## src/rtl/spi_ctrl_pkg.sv

```systemverilog
// Shared types and sizing helpers for the SPI slave transaction controller.
package spi_ctrl_pkg;

  typedef enum logic [2:0] {
    ST_IDLE      = 3'd0,
    ST_HDR       = 3'd1,
    ST_DECODE    = 3'd2,
    ST_RD_LOAD   = 3'd3,
    ST_RD_SHIFT  = 3'd4,
    ST_WR_SHIFT  = 3'd5,
    ST_WR_COMMIT = 3'd6,
    ST_WAIT_CS   = 3'd7
  } state_e;

  // Wide enough to hold the longest segment length (header or data word).
  function automatic int cnt_width(input int addr_w, input int data_w);
    int span;
    span = ((addr_w + 1) > data_w) ? (addr_w + 1) : data_w;
    return $clog2(span + 1);
  endfunction

endpackage

```

## src/rtl/spi_bit_counter.sv

```systemverilog
// Strobe counter with synchronous clear and terminal-count flag against a runtime limit.
module spi_bit_counter #(
  parameter int CNT_W = 4
) (
  input  logic             clk,
  input  logic             rst_n,
  input  logic             clr_i,
  input  logic             en_i,
  input  logic [CNT_W-1:0] limit_i,
  output logic [CNT_W-1:0] cnt_o,
  output logic             tc_o
);

  logic [CNT_W-1:0] cnt_q;
  logic [CNT_W-1:0] cnt_d;

  always_comb begin
    cnt_d = cnt_q;
    if (clr_i) begin
      cnt_d = {CNT_W{1'b0}};
    end else if (en_i) begin
      cnt_d = cnt_q + CNT_W'(1);
    end else begin
      cnt_d = cnt_q;
    end
  end

  always_ff @(posedge clk or negedge rst_n) begin
    if (!rst_n) begin
      cnt_q <= {CNT_W{1'b0}};
    end else begin
      cnt_q <= cnt_d;
    end
  end

  assign cnt_o = cnt_q;
  // High while the next strobe is the last one of the segment.
  assign tc_o  = (cnt_q == (limit_i - CNT_W'(1)));

endmodule

```

## src/rtl/spi_xfer_ctrl.sv

```systemverilog
// Transaction sequencer for the SPI memory slave: header decode, read load/shift,
// write commit, optional burst auto-increment and clean abort on early CS release.
module spi_xfer_ctrl
  import spi_ctrl_pkg::*;
#(
  parameter int ADDR_W   = 7,
  parameter int DATA_W   = 8,
  parameter int BURST_EN = 0
) (
  input  logic clk,
  input  logic rst_n,
  input  logic sclk_rise,
  input  logic cs,
  input  logic lsbsrop,
  output logic addr_we,
  output logic sr_we,
  output logic dm_we,
  output logic miso_bufe,
  output logic addr_inc,
  output logic abort,
  output logic busy
);

  localparam int               CNT_W    = cnt_width(ADDR_W, DATA_W);
  localparam logic [CNT_W-1:0] HDR_LEN  = CNT_W'(ADDR_W + 1);
  localparam logic [CNT_W-1:0] WORD_LEN = CNT_W'(DATA_W);
  localparam logic             BURST    = (BURST_EN != 0);

  state_e state_q, state_d;
  logic addr_we_q, addr_we_d, sr_we_q, sr_we_d, dm_we_q, dm_we_d;
  logic miso_bufe_q, miso_bufe_d, addr_inc_q, addr_inc_d;
  logic abort_q, abort_d, busy_q, busy_d;

  logic             cnt_clr_s, cnt_en_s, cnt_tc_s, last_s;
  logic [CNT_W-1:0] cnt_lim_s, cnt_s;

  assign cnt_lim_s = (state_q == ST_HDR) ? HDR_LEN : WORD_LEN;
  assign cnt_en_s  = sclk_rise && ((state_q == ST_HDR) || (state_q == ST_RD_SHIFT) ||
                                   (state_q == ST_WR_SHIFT));
  assign last_s    = sclk_rise && cnt_tc_s;

  spi_bit_counter #(.CNT_W(CNT_W)) u_bit_counter (
    .clk     (clk),
    .rst_n   (rst_n),
    .clr_i   (cnt_clr_s),
    .en_i    (cnt_en_s),
    .limit_i (cnt_lim_s),
    .cnt_o   (cnt_s),
    .tc_o    (cnt_tc_s)
  );

  // Next state and next registered outputs; CS release overrides every active state.
  always_comb begin
    state_d     = state_q;
    addr_we_d   = 1'b0;
    sr_we_d     = 1'b0;
    dm_we_d     = 1'b0;
    miso_bufe_d = 1'b0;
    addr_inc_d  = 1'b0;
    abort_d     = 1'b0;
    cnt_clr_s   = 1'b1;
    case (state_q)
      ST_IDLE: begin
        if (!cs) state_d = ST_HDR;
        else     state_d = ST_IDLE;
      end
      ST_WAIT_CS: begin
        if (cs) state_d = ST_IDLE;
        else    state_d = ST_WAIT_CS;
      end
      default: begin
        if (cs) begin
          state_d = ST_IDLE;
          abort_d = (cnt_s != {CNT_W{1'b0}});
        end else begin
          case (state_q)
            ST_HDR: begin
              cnt_clr_s = last_s;
              if (last_s) begin
                addr_we_d = 1'b1;
                state_d   = ST_DECODE;
              end else begin
                state_d   = ST_HDR;
              end
            end
            ST_DECODE: begin
              if (lsbsrop) state_d = ST_RD_LOAD;
              else         state_d = ST_WR_SHIFT;
            end
            ST_RD_LOAD: begin
              sr_we_d = 1'b1;
              state_d = ST_RD_SHIFT;
            end
            ST_RD_SHIFT: begin
              cnt_clr_s = last_s;
              if (last_s) begin
                addr_inc_d = BURST;
                state_d    = BURST ? ST_RD_LOAD : ST_WAIT_CS;
              end else begin
                miso_bufe_d = 1'b1;
                state_d     = ST_RD_SHIFT;
              end
            end
            ST_WR_SHIFT: begin
              cnt_clr_s  = last_s;
              // Burst increment trails the commit pulse by one clock.
              addr_inc_d = BURST && dm_we_q;
              if (last_s) state_d = ST_WR_COMMIT;
              else        state_d = ST_WR_SHIFT;
            end
            ST_WR_COMMIT: begin
              dm_we_d = 1'b1;
              state_d = BURST ? ST_WR_SHIFT : ST_WAIT_CS;
            end
            default: begin
              state_d = ST_IDLE;
            end
          endcase
        end
      end
    endcase
    busy_d = (state_d != ST_IDLE);
  end

  // State and output registers.
  always_ff @(posedge clk or negedge rst_n) begin
    if (!rst_n) begin
      state_q     <= ST_IDLE;
      addr_we_q   <= 1'b0;
      sr_we_q     <= 1'b0;
      dm_we_q     <= 1'b0;
      miso_bufe_q <= 1'b0;
      addr_inc_q  <= 1'b0;
      abort_q     <= 1'b0;
      busy_q      <= 1'b0;
    end else begin
      state_q     <= state_d;
      addr_we_q   <= addr_we_d;
      sr_we_q     <= sr_we_d;
      dm_we_q     <= dm_we_d;
      miso_bufe_q <= miso_bufe_d;
      addr_inc_q  <= addr_inc_d;
      abort_q     <= abort_d;
      busy_q      <= busy_d;
    end
  end

  assign addr_we   = addr_we_q;
  assign sr_we     = sr_we_q;
  assign dm_we     = dm_we_q;
  assign miso_bufe = miso_bufe_q;
  assign addr_inc  = addr_inc_q;
  assign abort     = abort_q;
  assign busy      = busy_q;

endmodule

```

## config.mk

```make
export PLATFORM = asap7
export DESIGN_NAME = spi_xfer_ctrl
export DESIGN_NICKNAME = d
export VERILOG_FILES = /design/src/rtl/spi_ctrl_pkg.sv /design/src/rtl/spi_bit_counter.sv /design/src/rtl/spi_xfer_ctrl.sv
export SDC_FILE = /design/constraint.sdc
export NUM_CORES = 1
export LEC_CHECK = 0
export BUFFER_PORTS_ARGS = -buffer_cell BUFx2_ASAP7_75t_R
export CAP_MARGIN = 5
export CELL_PAD_IN_SITES_DETAIL_PLACEMENT = 2
export CELL_PAD_IN_SITES_GLOBAL_PLACEMENT = 2
export CORE_MARGIN = 1
export CORE_UTILIZATION = 39
export CORNER = TC
export CTS_CLUSTER_DIAMETER = 8
export DETAILED_ROUTE_END_ITERATION = 12
export GPL_TIMING_DRIVEN = 1
export MAX_ROUTING_LAYER = M5
export PLACE_DENSITY = 0.94
export SLEW_MARGIN = 5
export SYNTH_ARGS = -nofsm -noshare
export SYNTH_HDL_FRONTEND = slang
export SYNTH_HIERARCHICAL = 1
export SYNTH_MINIMUM_KEEP_SIZE = 0
export SYNTH_SLANG_ARGS = --single-unit
```

## constraint.sdc

```tcl
# times in ps, capacitances in fF
create_clock -name clk -period 575 [get_ports clk]
set_input_delay 0 -clock clk [delete_from_list [all_inputs] [get_ports clk]]
set_output_delay 0 -clock clk [all_outputs]
set_load 5 [all_outputs]
```

==> out/metrics.cfg <==
[run_status]
status=completed

[cts]
total_cts_buffers=3
cts.sink_count=13
clkLatencyLatePin_ps=41
maximum_level_of_the_cts_h_tree=1
post_cts_resize_count=0
cts_tree=built
clkTransAtPathRegs_ps=24
clk_path_buf_depth=2
cts_root_buf=BUFx2

[routing]
m4RoutedLength_um=13
drt-pass1-iter-count=2
drt-vias-per-instance=5.27
m3_length_um=136
antenna_left=0
route.layer.m2.wl_um=100
count_of_vias_placed_by_the_detailed_router=874
detail_route.iter0.violations=27
highest-signal-layer=M5
totalWireLength_um=255
wire_per_inst_um=1.54
post-route-drc-count=0

[layout]
syn2layout_area_growth_pct=28.3
num_antenna_cells=0
final_core_utilization_pct=53.5
drive_above_1_share_pct=29.7
nNetsFinal=134
finish.instance_area_sq_um=14.7

[min_path]
worstHoldPathType=in2reg
min_delay_worst_endpoint=state_q[2]
hold_critical_path_depth=4
worst_hold_startpoint=lsbsrop

[logic_synthesis]
synth_cell_types=29
synth-adder-area-share_pct=0
ys_warn_count=33
yosys_register_bits=13
synthesis.area_per_instance_sq_um=0.131
synth_comb_area_leader=simple AND/OR/NAND/NOR gates
synth_xor_area_share_pct=5.74
yosysSeqAreaShare_pct=43.1
synth_compound_gate_area_share_pct=9.18
synthesis.instances=87
synth_simple_gate_area_share_pct=26.9
synth_area_sq_um=11.4

[grt]
first_global_vias=910
globalRoute.totalOverflow=0
grt_max_degree=14
gr-usage-all-layers_pct=7.93
first_pass_grt_wire_length_um=430

[worst_setup_path]
worst-r2r-cell-count=7
start_kind=register
path_class=reg2reg
regToRegEndpoint=u_bit_counter/cnt_o[1]
slack_of_the_worst_reg_to_reg_path_ps=280
crit_required_ps=602
crit-reg2reg-launch=u_bit_counter/cnt_o[2]
timing.critical_path.to_type=register
timing.critical_path.arrival_ps=323
crit_path_max_fanout=4

[die]
placementRows=19
chipWidth_um=7.41
ioPinCount=12
die_height_um=7.41
core_area_sq_um=27.4
die_outline_area_sq_um=55.0
initial_utilization_pct=41.7

[timing]
fin_worst_skew_ps=2.73
report.final.slew_viol_count=0
worst_slack_ps=280
slew_at_the_pin_closest_to_its_max_slew_limit_ps=95.9
setup_total_negative_slack_ps=0
hold_viol=0
period_share_pct=51.4
finalSetupViolCount=0
layout_min_cycle_time_ps=295
worst_hold_slack_ps=2.18
fmaxAchievable_mhz=3380
setup_repair_after_global_routing_missed_its_margin=false
max_slew_margin_pct=70.0

[flow_run]
cap_viol_max_count=0

[pwr]
sequentialPowerShare_pct=40.8
pwr_dens_mw_per_mm2=2890
power.switching_fraction_pct=35.6
power.internal_mw=0.0273
ir_drop_mv=1.42
switchingPower_mw=0.0151
leakagePower_nw=9.81
p_clk_share_pct=37.0
combinationalPowerShare_pct=22.2

[place]
preCtsSetupSlack_ps=282
gp_congestion=0.501
place_hpwl_um=186
numPortBuffers=10
detailed_place.area_sq_um=13.8

## power groups by stage
stage          clock [mW]  combinational [mW]  sequential (mW)
3_5_place_dp            0             0.00813           0.0178
6_report           0.0157             0.00939           0.0173
4_1_cts            0.0161             0.00910           0.0173
2_1_floorplan           0             0.00761           0.0171
3_3_place_gp            0             0.00803           0.0177
5_1_grt            0.0169             0.00992           0.0173
## placed cells by master, fill, tap and decap left out
master,instances
NAND2x1,4
OR3x1,4
INVx1,14
TIEHIx1,14
AOI211x1,1
AO21x1,6
AO32x1,1
INVx3,2
NOR2x1,1
AND2x4,1
OR2x2,1
INVx4,1
AND2x2,3
OR4x1,5
AND5x1,1
XNOR2x2,3
AND3x1,5
AND4x2,1
TIELOx1,13
AOI21x1,1
OA211x2,1
DFFASRHQNx1,13
INVx5,1
XNOR2x1,1
AND4x1,6
BUFx2,22
INVx2,2
## synth_stat cells
cell type / count / area, sq um
AND2x2: 3 / 0.262
AND2x4: 1 / 0.146
AND3x1: 5 / 0.437
AND4x1: 6 / 0.612
AND4x2: 1 / 0.117
AND5x1: 1 / 0.117
AO21x1: 6 / 0.525
AO32x1: 1 / 0.117
AOI211x1: 1 / 0.175
AOI21x1: 1 / 0.117
BUFx2: 2 / 0.146
BUFx3: 1 / 0.0875
BUFx6f: 2 / 0.292
DFFASRHQNx1: 13 / 4.93
INVx1: 14 / 0.612
INVx2: 2 / 0.117
INVx3: 2 / 0.146
INVx4: 1 / 0.0875
INVx5: 1 / 0.102
NAND2x1: 4 / 0.350
NOR2x1: 1 / 0.0875
OA211x2: 1 / 0.117
OR2x2: 1 / 0.0875
OR3x1: 4 / 0.350
OR4x1: 5 / 0.510
TIEHIx1: 2 / 0.0875
TIELOx1: 1 / 0.0437
XNOR2x1: 1 / 0.175
XNOR2x2: 3 / 0.481
## worst max-delay path by stage
stage                      startpoint                endpoint  slack (ps)  depth (start not counted)
3_5_place_dp   u_bit_counter/cnt_o[2]  u_bit_counter/cnt_o[1]         282                          7
2_1_floorplan  u_bit_counter/cnt_o[2]  u_bit_counter/cnt_o[1]         302                          7
4_1_cts        u_bit_counter/cnt_o[2]  u_bit_counter/cnt_o[1]         282                          7
3_3_place_gp   u_bit_counter/cnt_o[2]  u_bit_counter/cnt_o[1]         286                          7
5_1_grt        u_bit_counter/cnt_o[2]  u_bit_counter/cnt_o[1]         273                          7
6_report       u_bit_counter/cnt_o[2]  u_bit_counter/cnt_o[1]         280                          7
## cell families (layout without fill, tap and decap cells)
family	after synthesis	count (layout)
simple gates	32	32
buf+inv	25	42
flops	13	13
compound gates	10	10
xor+xnor	4	4
other cells	3	27
## area by class of cell
| class | instances | area (sq um) |
|---|---|---|
| fill | 210 | 12.8 |
| sequential | 13 | 4.93 |
| multi-input combinational | 46 | 4.78 |
| timing repair buffer | 18 | 1.31 |
| tie | 27 | 1.18 |
| tap | 38 | 1.11 |
| inverter | 20 | 1.06 |
| clock buffer | 4 | 0.292 |
## flip-flops by register name, summed over array words and instances (netlist names)
signal	flops
busy	1
sr_we	1
u_bit_counter/cnt_o	4
miso_bufe	1
addr_we	1
dm_we	1
abort	1
state_q	3
## critical path, cell delays in order (launching register included)
cell,delay (ps)
DFFASRHQNx1,76
XNOR2x2,47
OR4x1,35
AND4x2,25
AND2x2,22
OR3x1,29
INVx1,17
AND3x1,28
## per-stage QoR
step | power (mW) | instances
after global routing | 0.0441 | 166
after detailed placement | 0.0259 | 154
after global placement | 0.0258 | 154
after CTS | 0.0424 | 166
final | 0.0424 | 166
after floorplan | 0.0247 | 111
## metal layers
layer  global-route usage [%]  vias up
M1                          -      335
M2                       13.0      492
M3                       13.2       40
M4                       1.54        7
M5                       1.64        0
M6                          -        0
M7                          -        -
## timing repair
action	4_1_cts	5_1_grt
hold buffers	8	0
setup buffers	0	0
endpoints found under the hold margin	21	0
Power figures use the tool's default switching activity.
